<file path="src/rtl/ram_copy_engine.sv">
// rtl/ram_copy_engine.sv - RAM block copy engine (optional fill mode under RAM_COPY_FILL_EN)
module ram_copy_engine #(
    parameter int ADDR_WIDTH = 16,
    parameter int DATA_WIDTH = 8,
    parameter int LEN_WIDTH  = 16
) (
    input  logic                  clk,
    input  logic                  rst_n,
    input  logic                  start,
    input  logic                  abort,
    input  logic [ADDR_WIDTH-1:0] src_addr,
    input  logic [ADDR_WIDTH-1:0] dst_addr,
    input  logic [LEN_WIDTH-1:0]  length,
`ifdef RAM_COPY_FILL_EN
    input  logic                  fill_mode,
    input  logic [DATA_WIDTH-1:0] fill_value,
`endif
    output logic                  busy,
    output logic                  done,
    output logic [LEN_WIDTH-1:0]  bytes_done,
    output logic [ADDR_WIDTH-1:0] mem_address,
    output logic [DATA_WIDTH-1:0] mem_wdata,
    output logic                  mem_write_enable,
    output logic                  mem_read_enable,
    input  logic [DATA_WIDTH-1:0] mem_rdata
);

    typedef enum logic [1:0] {S_IDLE, S_RD, S_WR, S_FIN} state_t;

    localparam logic [ADDR_WIDTH-1:0] ADDR_ONE = ADDR_WIDTH'(1);
    localparam logic [LEN_WIDTH-1:0]  LEN_ONE  = LEN_WIDTH'(1);
    localparam logic [LEN_WIDTH-1:0]  LEN_ZERO = '0;

    state_t                state_q, state_d;
    logic [ADDR_WIDTH-1:0] src_q, dst_q, addr_hold_q;
    logic [LEN_WIDTH-1:0]  rem_q, bytes_q;
    logic                  fill_q;
    logic [DATA_WIDTH-1:0] fill_val_q;
    logic                  start_fill;
    logic [DATA_WIDTH-1:0] start_fill_val;

`ifdef RAM_COPY_FILL_EN
    assign start_fill     = fill_mode;
    assign start_fill_val = fill_value;
`else
    assign start_fill     = 1'b0;
    assign start_fill_val = '0;
`endif

    assign bytes_done = bytes_q;

    // State register
    always_ff @(posedge clk or negedge rst_n) begin
        if (!rst_n) begin
            state_q <= S_IDLE;
        end else begin
            state_q <= state_d;
        end
    end

    // Next-state decode and RAM port drive; address holds its last value when idle
    always_comb begin
        state_d          = state_q;
        busy             = 1'b0;
        done             = 1'b0;
        mem_read_enable  = 1'b0;
        mem_write_enable = 1'b0;
        mem_address      = addr_hold_q;
        mem_wdata        = '0;
        case (state_q)
            S_IDLE: begin
                if (start) begin
                    if (length == LEN_ZERO) begin
                        state_d = S_FIN;
                    end else if (start_fill) begin
                        state_d = S_WR;
                    end else begin
                        state_d = S_RD;
                    end
                end
            end
            S_RD: begin
                busy            = 1'b1;
                mem_read_enable = 1'b1;
                mem_address     = src_q;
                state_d         = abort ? S_FIN : S_WR;
            end
            S_WR: begin
                busy             = 1'b1;
                mem_write_enable = 1'b1;
                mem_address      = dst_q;
                mem_wdata        = fill_q ? fill_val_q : mem_rdata;
                if (rem_q == LEN_ONE || abort) begin
                    state_d = S_FIN;
                end else begin
                    state_d = fill_q ? S_WR : S_RD;
                end
            end
            S_FIN: begin
                done    = 1'b1;
                state_d = S_IDLE;
            end
            default: state_d = S_IDLE;
        endcase
    end

    // Transfer bookkeeping: latch request on start, advance pointers after each write
    always_ff @(posedge clk or negedge rst_n) begin
        if (!rst_n) begin
            src_q       <= '0;
            dst_q       <= '0;
            rem_q       <= '0;
            bytes_q     <= '0;
            fill_q      <= 1'b0;
            fill_val_q  <= '0;
            addr_hold_q <= '0;
        end else begin
            if (state_q == S_RD || state_q == S_WR) begin
                addr_hold_q <= mem_address;
            end
            if (state_q == S_IDLE && start) begin
                src_q      <= src_addr;
                dst_q      <= dst_addr;
                rem_q      <= length;
                bytes_q    <= '0;
                fill_q     <= start_fill;
                fill_val_q <= start_fill_val;
            end else if (state_q == S_WR) begin
                src_q   <= src_q + ADDR_ONE;
                dst_q   <= dst_q + ADDR_ONE;
                rem_q   <= rem_q - LEN_ONE;
                bytes_q <= bytes_q + LEN_ONE;
            end
        end
    end

endmodule

</file>
<file path="config.mk">
export PLATFORM = ihp-sg13g2
export DESIGN_NAME = ram_copy_engine
export DESIGN_NICKNAME = d
export VERILOG_FILES = /design/src/rtl/ram_copy_engine.sv
export SDC_FILE = /design/constraint.sdc
export NUM_CORES = 1
export LEC_CHECK = 0
export BUFFER_PORTS_ARGS = -buffer_cell sg13g2_buf_1
export CORE_MARGIN = 20
export CORE_UTILIZATION = 50
export DETAILED_ROUTE_END_ITERATION = 8
export PLACE_DENSITY = 0.74
export SLEW_MARGIN = 20
export SYNTH_ARGS = -nofsm -noshare
export SYNTH_HDL_FRONTEND = slang
export SYNTH_SLANG_ARGS = --single-unit
</file>
<file path="constraint.sdc">
create_clock -name clk -period 2.5 [get_ports clk]
set_clock_uncertainty 0.1 [all_clocks]
set_input_delay 0 -clock clk [delete_from_list [all_inputs] [get_ports clk]]
set_output_delay 0 -clock clk [all_outputs]
set_load 0.005 [all_outputs]
</file>
==> results.toml, run 1 <==
[outcome]
outcome = "finished, violations left"
violations = "fanout limit"

[sta]
fin_crit_ps = 1879
final-hold-violation-count = 0
worst_pin_slew_ps = 486.5
slew_headroom_pct = 80.60
fin_tns_setup_ps = 0
drv_fanout = 1
fmax_mhz = 532.3
finalSetupViolCount = 0
finalCritPeriodShare_pct = 75.14
rsz0062_at_grt = "no"
whs_ps = 19.48
slew_violations = 0

[floorplan]
die_area_um2 = 30170
initial_core_util_pct = 52.11
nWellTaps = 0
rows = 34
die_y_um = 173.7
coreArea_um2 = 17150
pin_count = 104
fp.dieW_um = 173.7

[grt]
gr-usage-all-layers_pct = 9.077
grt_start_max_net_pins = 17
grt_pass1_vias = 4999
grt_antenna_before_repair = 0
grt_overflow_total = 0
grt_pass1_wl_mm = 32.08

[final_layout]
fillCellCount = 891
post-route-util_pct = 64.11
nets = 838
fin_cells = 790
diodes = 0
syn2layout_area_growth_pct = 23.05
layout-drive-gt1-share_pct = 3.038

[clocking]
clk_pin_slew_ps = 40
ctsResizeCount = 0
clock_path_buffers = 2
clk_latency_ps = 330
cts_root_buf = "buf_4"
cts.sinks = 82
cts_made_buffers = 17
cts-htree-levels = 4
postCtsSetupRepairBufs = 0
cts_tree = "done"
cts_hold_buf = 52

[synth]
synth.area.top_cells = "dfrbpq_1, o21ai_1, a21oi_1"
ys_types = 33
yosysTopAreaCellShare_pct = 44.96
syn_avg_cell_area_um2 = 15.04
synthesis.nets = 654
netlist_area_um2 = 8936
synthFlopType = "dfrbpq_1"
seq_area_frac_synth_pct = 44.96
yosysMostFrequentCell = "dfrbpq_1"
ys_ff_latch = 82
synth_top_area_cell = "dfrbpq_1"
synth_commonest_cells = "dfrbpq_1, o21ai_1, nor2_1"
yosys_warnings = 1
synth_cells = 594

[worst_setup_path]
critPathRequiredTime_ps = 2400
start_kind = "flop"
slowest_stage = "dfrbpq_1"
rr_worst_depth = 7
crit_top_cell = "buf_1"
path_buf_inv = 5
crit_chain = "buf_1, buf_1, buf_1, buf_1, mux2_1, nor2_1, a21oi_1, buf_1"
path_depth = 8
cp_max_fo = 8
crit_type = "flop to primary output"
cp_top_family = "buffers and inverters"
cp-end-kind = "primary output"
cp.arrival_ps = 1780
max_stage_delay_ps = 230

[drt]
drt_iter0_markers = 366
drc = 0
vias = 4974
first_pass_iters = 4
ant_nets = 0
routed_wl_mm = 20.21
vias_per_cell = 6.296
wl_per_cell_um = 25.58

[pwr]
power_leakage_nw = 448.0
powerDensity_nw_per_um2 = 514.3
peakVddDrop_uv = 8289

[flow_run]
maxCapViolCount = 0

[placement]
numPortBuffers = 103
dpl.hpwl_mm = 15.57
dp_cells = 707
place_congestion = 0.5393

[worst_hold_path]
hold_class = "input port to flop"
worstHoldPathCells = 5
[path summary, 6_finish.rpt]
check,startpoint,to,slack (ps)
max,state_q[1],mem_address[9],620
min,start,src_q[4],20
max reg2reg,state_q[0],src_q[12],920
min reg2reg,rem_q[7],rem_q[7],210
max in group asynchronous,rst_n,dst_q[6],1330
min in group asynchronous,rst_n,bytes_done[6],240
[sequential cells by signal (all words and copies together), names as in the netlist]
signal       flops
rem_q           16
dst_q           16
src_q           16
state_q          2
addr_hold_q     16
bytes_done      16
[power breakdown]
part / switching (mW) / internal, mW
combinational: 1.09 / 0.809
clock: 0.371 / 0.499
sequential: 0.373 / 2.51
total: 1.83 / 3.82
[per-layer routing]
metal | GRT usage, % | wire (µm) | share of wire, % | vias up
Metal5 | 0 | 16 | 0.079 | -
Metal4 | 0.01492 | 736 | 3.6 | 3
Metal3 | 13.18 | 8515 | 42 | 155
Metal2 | 24.46 | 10940 | 54 | 2262
Metal1 | - | - | - | 2554
[placed cells by master (no fill, tap or decap), drive strengths merged, types with 3 or more instances in the layout]
master	n
o21ai	63
inv	41
dlygate4sd3	52
nand3b	9
a22oi	25
nor4	18
dfrbpq	82
a21oi	53
mux2	24
a221oi	4
nor3	15
or3	3
nand2b	21
buf	177
nand2	44
and2	16
a21o	6
xnor2	3
nor2b	3
nor2	56
and3	7
nand4	17
nand3	40
and4	5
[cell families after synthesis]
family / Yosys count / synth area share, %
AO/OA/AOI/OAI: 151 / 16.32
XOR/XNOR: 5 / 0.8123
buffers and inverters: 74 / 6.356
flip-flops: 82 / 44.96
multiplexers: 24 / 4.874
AND/OR/NAND/NOR: 258 / 26.68
[worst min-delay path, delay by kind of cell]
family / cells / cell delay (ps)
AOI/OAI and AO/OA: 1 / 40
buffers and inverters: 1 / 80
and+or+nand+nor: 3 / 300
[stage by stage]
stage	power (mW)	worst slack [ps]	instance area, µm²
6_report	5.655	621.5	11000
3_3_place_gp	4.661	995.0	9678
2_1_floorplan	4.121	1331	8936
4_1_cts	5.665	634.4	11000
5_1_grt	5.992	480.3	11000
3_5_place_dp	4.741	964.9	9678
[layout make-up]
type / count / area, µm² / share of cell area (%)
clock buffers: 17 / 391.9 / 3.564
clock inverters: 14 / 76.20 / 0.6931
inverters: 27 / 148.8 / 1.353
multi-input cells: 438 / 4351 / 39.57
flip-flops and latches: 82 / 4017 / 36.53
repair buffers: 212 / 2010 / 18.28
No activity file was read; power rests on OpenSTA's default activity.
==> run 2, diff against run 1 <==
--- a/config.mk
+++ b/config.mk
@@ -9,7 +9,7 @@
 export CORE_MARGIN = 20
 export CORE_UTILIZATION = 50
 export DETAILED_ROUTE_END_ITERATION = 8
-export PLACE_DENSITY = 0.74
+export PLACE_DENSITY = 0.77
 export SLEW_MARGIN = 20
 export SYNTH_ARGS = -nofsm -noshare
 export SYNTH_HDL_FRONTEND = slang
==> constraint.sdc (replaced) <==
create_clock -name clk -period 1.6 [get_ports clk]
set_clock_uncertainty 0.1 [all_clocks]
set_input_delay 0 -clock clk [delete_from_list [all_inputs] [get_ports clk]]
set_output_delay 0 -clock clk [all_outputs]
set_load 0.005 [all_outputs]
==> results.toml, run 2 (synthesis results as in run 1) <==
[floorplan]
die_y_um = 173.7
fp.dieW_um = 173.7
nWellTaps = 0
die_area_um2 = 30170
rows = 34
initial_core_util_pct = 52.11
pin_count = 104
coreArea_um2 = 17150

[final_layout]
syn2layout_area_growth_pct = 24.31
multi_input_area_um2 = 4351
mostFrequentLayoutCells = "buf_1, dfrbpq_1, o21ai_1"
fillCellCount = 858
final_area_um2 = 11110
seq_area_um2 = 4021
final_common_cell = "buf_1"
layout-drive-gt1-share_pct = 5.779
diodes = 0
nets = 844

[worst_setup_path]
slowest_stage = "dfrbpq_2"
crit_chain = "buf_4, buf_4, buf_4, mux2_1, nor2_1, a21oi_1, buf_1"
cp-end-kind = "primary output"
critPathRequiredTime_ps = 1500
path_buf_inv = 4
max_stage_delay_ps = 230
cp_top_family = "buffers and inverters"
crit_top_cell = "buf_4"
start_kind = "flop"
crit_type = "flop to primary output"
cp_max_fo = 8
cp.arrival_ps = 1400

[grt]
gr-usage-all-layers_pct = 9.223
grt_overflow_total = 0
grt_antenna_before_repair = 0
grt_pass1_vias = 5003
grt_start_max_net_pins = 17
grt_pass1_wl_mm = 32.76

[flow_run]
maxCapViolCount = 0

[clocking]
postCtsSetupRepairBufs = 0
clock_path_buffers = 2
clk_latency_ps = 340
cts_tree = "done"
clk_pin_slew_ps = 40
cts_root_buf = "buf_4"
cts-htree-levels = 4
cts_made_buffers = 17
cts.sinks = 82

[placement]
dpl.hpwl_mm = 15.81
place_area_um2 = 9758
place_congestion = 0.6017
numPortBuffers = 103

[drt]
drc = 0
ant_nets = 0
vias_per_cell = 6.290
drt_iter0_markers = 356
first_pass_iters = 4
wl_per_cell_um = 25.50
vias = 5007
routed_wl_mm = 20.30

[sta]
finalSetupViolCount = 0
fin_tns_setup_ps = 0
drv_fanout = 1
final-hold-violation-count = 0
slew_violations = 0
fmax_mhz = 666.8
slew_headroom_pct = 82.51
rsz0062_at_grt = "yes"
worst_pin_slew_ps = 438.4
fin_crit_ps = 1500
finalCritPeriodShare_pct = 93.73

[pwr]
powerDensity_nw_per_um2 = 805.1
peakVddDrop_uv = 25470
power_leakage_nw = 449.1

[worst_hold_path]
hold_class = "input port to flop"

[outcome]
outcome = "finished, violations left"
violations = "fanout limit"
run 2: metal layers:
layer | track usage [%] | part of all wire (%) | vias to the layer above | routed length [µm]
Metal5 | 0 | 0 | - | 0
Metal4 | 0.2089 | 4.3 | 0 | 878
Metal3 | 13.55 | 43 | 170 | 8662
Metal2 | 24.44 | 53 | 2269 | 10760
Metal1 | - | - | 2568 | -
run 2: worst reg2reg max path: cells and delay by family, from the launching register on:
| family | cells | stage delay (ps) |
|---|---|---|
| compound gates | 2 | 150 |
| simple gates | 2 | 670 |
| buf+inv | 1 | 150 |
| flops | 1 | 220 |
run 2: worst paths after layout:
kind	start	endpoint	slack, ps	depth (start not counted)
worst max-delay path	state_q[1]	mem_address[9]	100	7
worst min register to register	rem_q[7]	rem_q[7]	210	2
worst max register to register	rem_q[0]	rem_q[9]	180	5
worst min-delay path	start	dst_q[0]	60	5
min in group asynchronous	rst_n	addr_hold_q[4]	290	3
max in group asynchronous	rst_n	rem_q[7]	760	4
run 2: layout make-up:
cell class,instances,area share [%]
flip-flops and latches,82,36.20
clock buffers,17,3.528
multi-input cells,438,39.17
repair buffers,218,19.08
clock inverters,14,0.6860
inverters,27,1.339
run 2: power breakdown:
group	switching, mW	total (mW)	internal, mW
logic	1.72	3.07	1.35
registers	0.576	4.51	3.93
clock network	0.579	1.36	0.781
total	2.88	8.94	6.07
run 2: what timing repair did:
action | CTS | global route
hold endpoints to repair | 65 | 0
hold buffers | 51 | 0
endpoints found under the setup margin | 14 | 14
gates resized for setup | 8 | 9
run 2: through the flow:
| step | instances | hold slack (ps) | utilization, % | setup slack [ps] | power [mW] |
|---|---|---|---|---|---|
| finish | 796 | 61.91 | 64.77 | 100.3 | 8.943 |
| global route | 796 | 80.86 | 64.77 | -9.756 | 9.481 |
| CTS | 796 | 53.59 | 64.59 | 16.28 | 8.905 |
| detailed placement | 714 | 67.34 | 56.90 | 148.9 | 7.438 |
| global placement | 714 | 59.06 | 56.90 | 234.2 | 7.293 |
| floorplan | 594 | -41.70 | - | 431.0 | 6.439 |
==> run 3, diff against run 2 <==
==> constraint.sdc (replaced) <==
create_clock -name clk -period 1.29 [get_ports clk]
set_clock_uncertainty 0.1 [all_clocks]
set_input_delay 0 -clock clk [delete_from_list [all_inputs] [get_ports clk]]
set_output_delay 0 -clock clk [all_outputs]
set_load 0.005 [all_outputs]
==> results.toml, run 3 (synthesis results as in run 1) <==
[outcome]
outcome = "finished, violations left"
violations = "fanout limit, setup timing"

[clocking]
cts_made_buffers = 17
cts-htree-levels = 4
clock_path_buffers = 2
clk_pin_slew_ps = 30
cts_root_buf = "buf_4"
cts.sinks = 82
clk_latency_ps = 340
cts_tree = "done"

[drt]
routed-wl-metal4_um = 746
wl_metal2_mm = 11.75
wl_per_cell_um = 25.42
drc = 0
vias_per_cell = 6.137
first_pass_iters = 5
wl_metal3_mm = 8.987
drt_iter0_markers = 383
ant_nets = 0
routed_wl_mm = 21.48
vias = 5186

[worst_setup_path]
critPathRequiredTime_ps = 1190
crit_type = "flop to primary output"
cp_max_fo = 8
cp-end-kind = "primary output"
cp.arrival_ps = 1240
worst-r2r-setup-slack_ps = 60
start_kind = "flop"

[placement]
dpl.hpwl_mm = 16.04
place_congestion = 0.6078
dp_cells = 754
dp_slack_ps = 25.02
numPortBuffers = 103

[floorplan]
pin_count = 104
die_area_um2 = 30170
rows = 34
initial_core_util_pct = 52.11
fp.dieW_um = 173.7
die_y_um = 173.7
nWellTaps = 0
coreArea_um2 = 17150

[grt]
gr-usage-all-layers_pct = 9.450
grt_antenna_before_repair = 0
grt_pass1_vias = 5179
grt_start_max_net_pins = 17
grt_overflow_total = 0
grt_pass1_wl_mm = 33.43

[sta]
worst_slack_ps = -47.19
finalSetupViolCount = 2
slew_violations = 0
fin_crit_ps = 1337
finalCritPeriodShare_pct = 103.7
fmax_mhz = 747.8
rsz0062_at_grt = "yes"
final-hold-violation-count = 0
slew_headroom_pct = 89.01
whs_ps = 86.61
worst_pin_slew_ps = 275.5
drv_fanout = 1

[final_layout]
fin_cells = 845
mostFrequentLayoutCells = "buf_1, dfrbpq_1, o21ai_1"
diodes = 0
nets = 893
post-route-util_pct = 69.03
final_common_cell = "buf_1"
syn2layout_area_growth_pct = 32.49
layout-drive-gt1-share_pct = 11.60

[pwr]
pwr-share-clk_pct = 14.1
pwr-share-comb_pct = 40.3
switching_power_mw = 3.851
p_int_mw = 8.090
switching_share_pct = 32.25
powerDensity_nw_per_um2 = 1009
peakVddDrop_uv = 17690
power_leakage_nw = 419.9
power.share.sequential_pct = 45.6

[worst_hold_path]
hold_class = "input port to primary output"

[flow_run]
maxCapViolCount = 0
## run 3: cell count changes in the layout (fill, tap and decap cells not counted), sizes merged
cell / delta
buf: +49
## run 3: what timing repair did
| action | in CTS | in global routing |
|---|---|---|
| cloned | 0 | 0 |
| setup buffers | 1 | 9 |
| gates resized for setup | 45 | 33 |
| hold endpoints to repair | 51 | 0 |
| hold buffers | 51 | 0 |
| endpoints found under the setup margin | 27 | 51 |
| pin swaps | 0 | 11 |
## run 3: through the flow
step / instance area (µm²) / total power [mW] / TNS [ps]
finish: 11840 / 11.94 / -70.63
floorplan: 8936 / 7.987 / 0
detailed placement: 10090 / 9.448 / 0
global route: 11840 / 12.60 / -898.3
CTS: 11610 / 11.57 / -27.05
global placement: 10090 / 9.266 / 0
## run 3: final timing paths
check,cells past startpoint,end,startpoint
max,6,mem_address[7],state_q[1]
min,3,mem_wdata[1],mem_rdata[1]
max reg2reg,6,dst_q[10],dst_q[3]
min reg2reg,2,rem_q[7],rem_q[7]
max in group asynchronous,4,bytes_done[4],rst_n
min in group asynchronous,2,src_q[7],rst_n
## run 3: cell type report
| class | instances | area (µm²) |
|---|---|---|
| sequential | 82 | 4021 |
| clock inverter | 14 | 76.20 |
| multi-input combinational | 438 | 4427 |
| fill | 807 | 5311 |
| inverter | 27 | 152.4 |
| clock buffer | 17 | 391.9 |
| timing repair buffer | 267 | 2771 |
## run 3: per-layer routing
layer   vias to the layer above  GRT usage [%]  part of all wire [%]
Metal5                        -              0                     0
Metal4                        0              0                   3.5
Metal3                      134          14.03                    42
Metal2                     2386          25.07                    55
Metal1                     2666              -                     -
## run 3: worst max-delay path, cell delays in order (launching register included)
cell      delay [ps]
dfrbpq_2         200
buf_8            100
buf_8             80
buf_2            100
o21ai_1          200
a21oi_2          120
buf_1            100
## run 3: power by group through the flow
stage	Clock (mW)	Combinational, mW	Sequential (mW)
2_1_floorplan	0	2.71	5.28
6_report	1.68	4.82	5.45
4_1_cts	1.70	4.44	5.43
5_1_grt	1.80	5.28	5.53
3_5_place_dp	0	3.99	5.45
3_3_place_gp	0	3.85	5.42
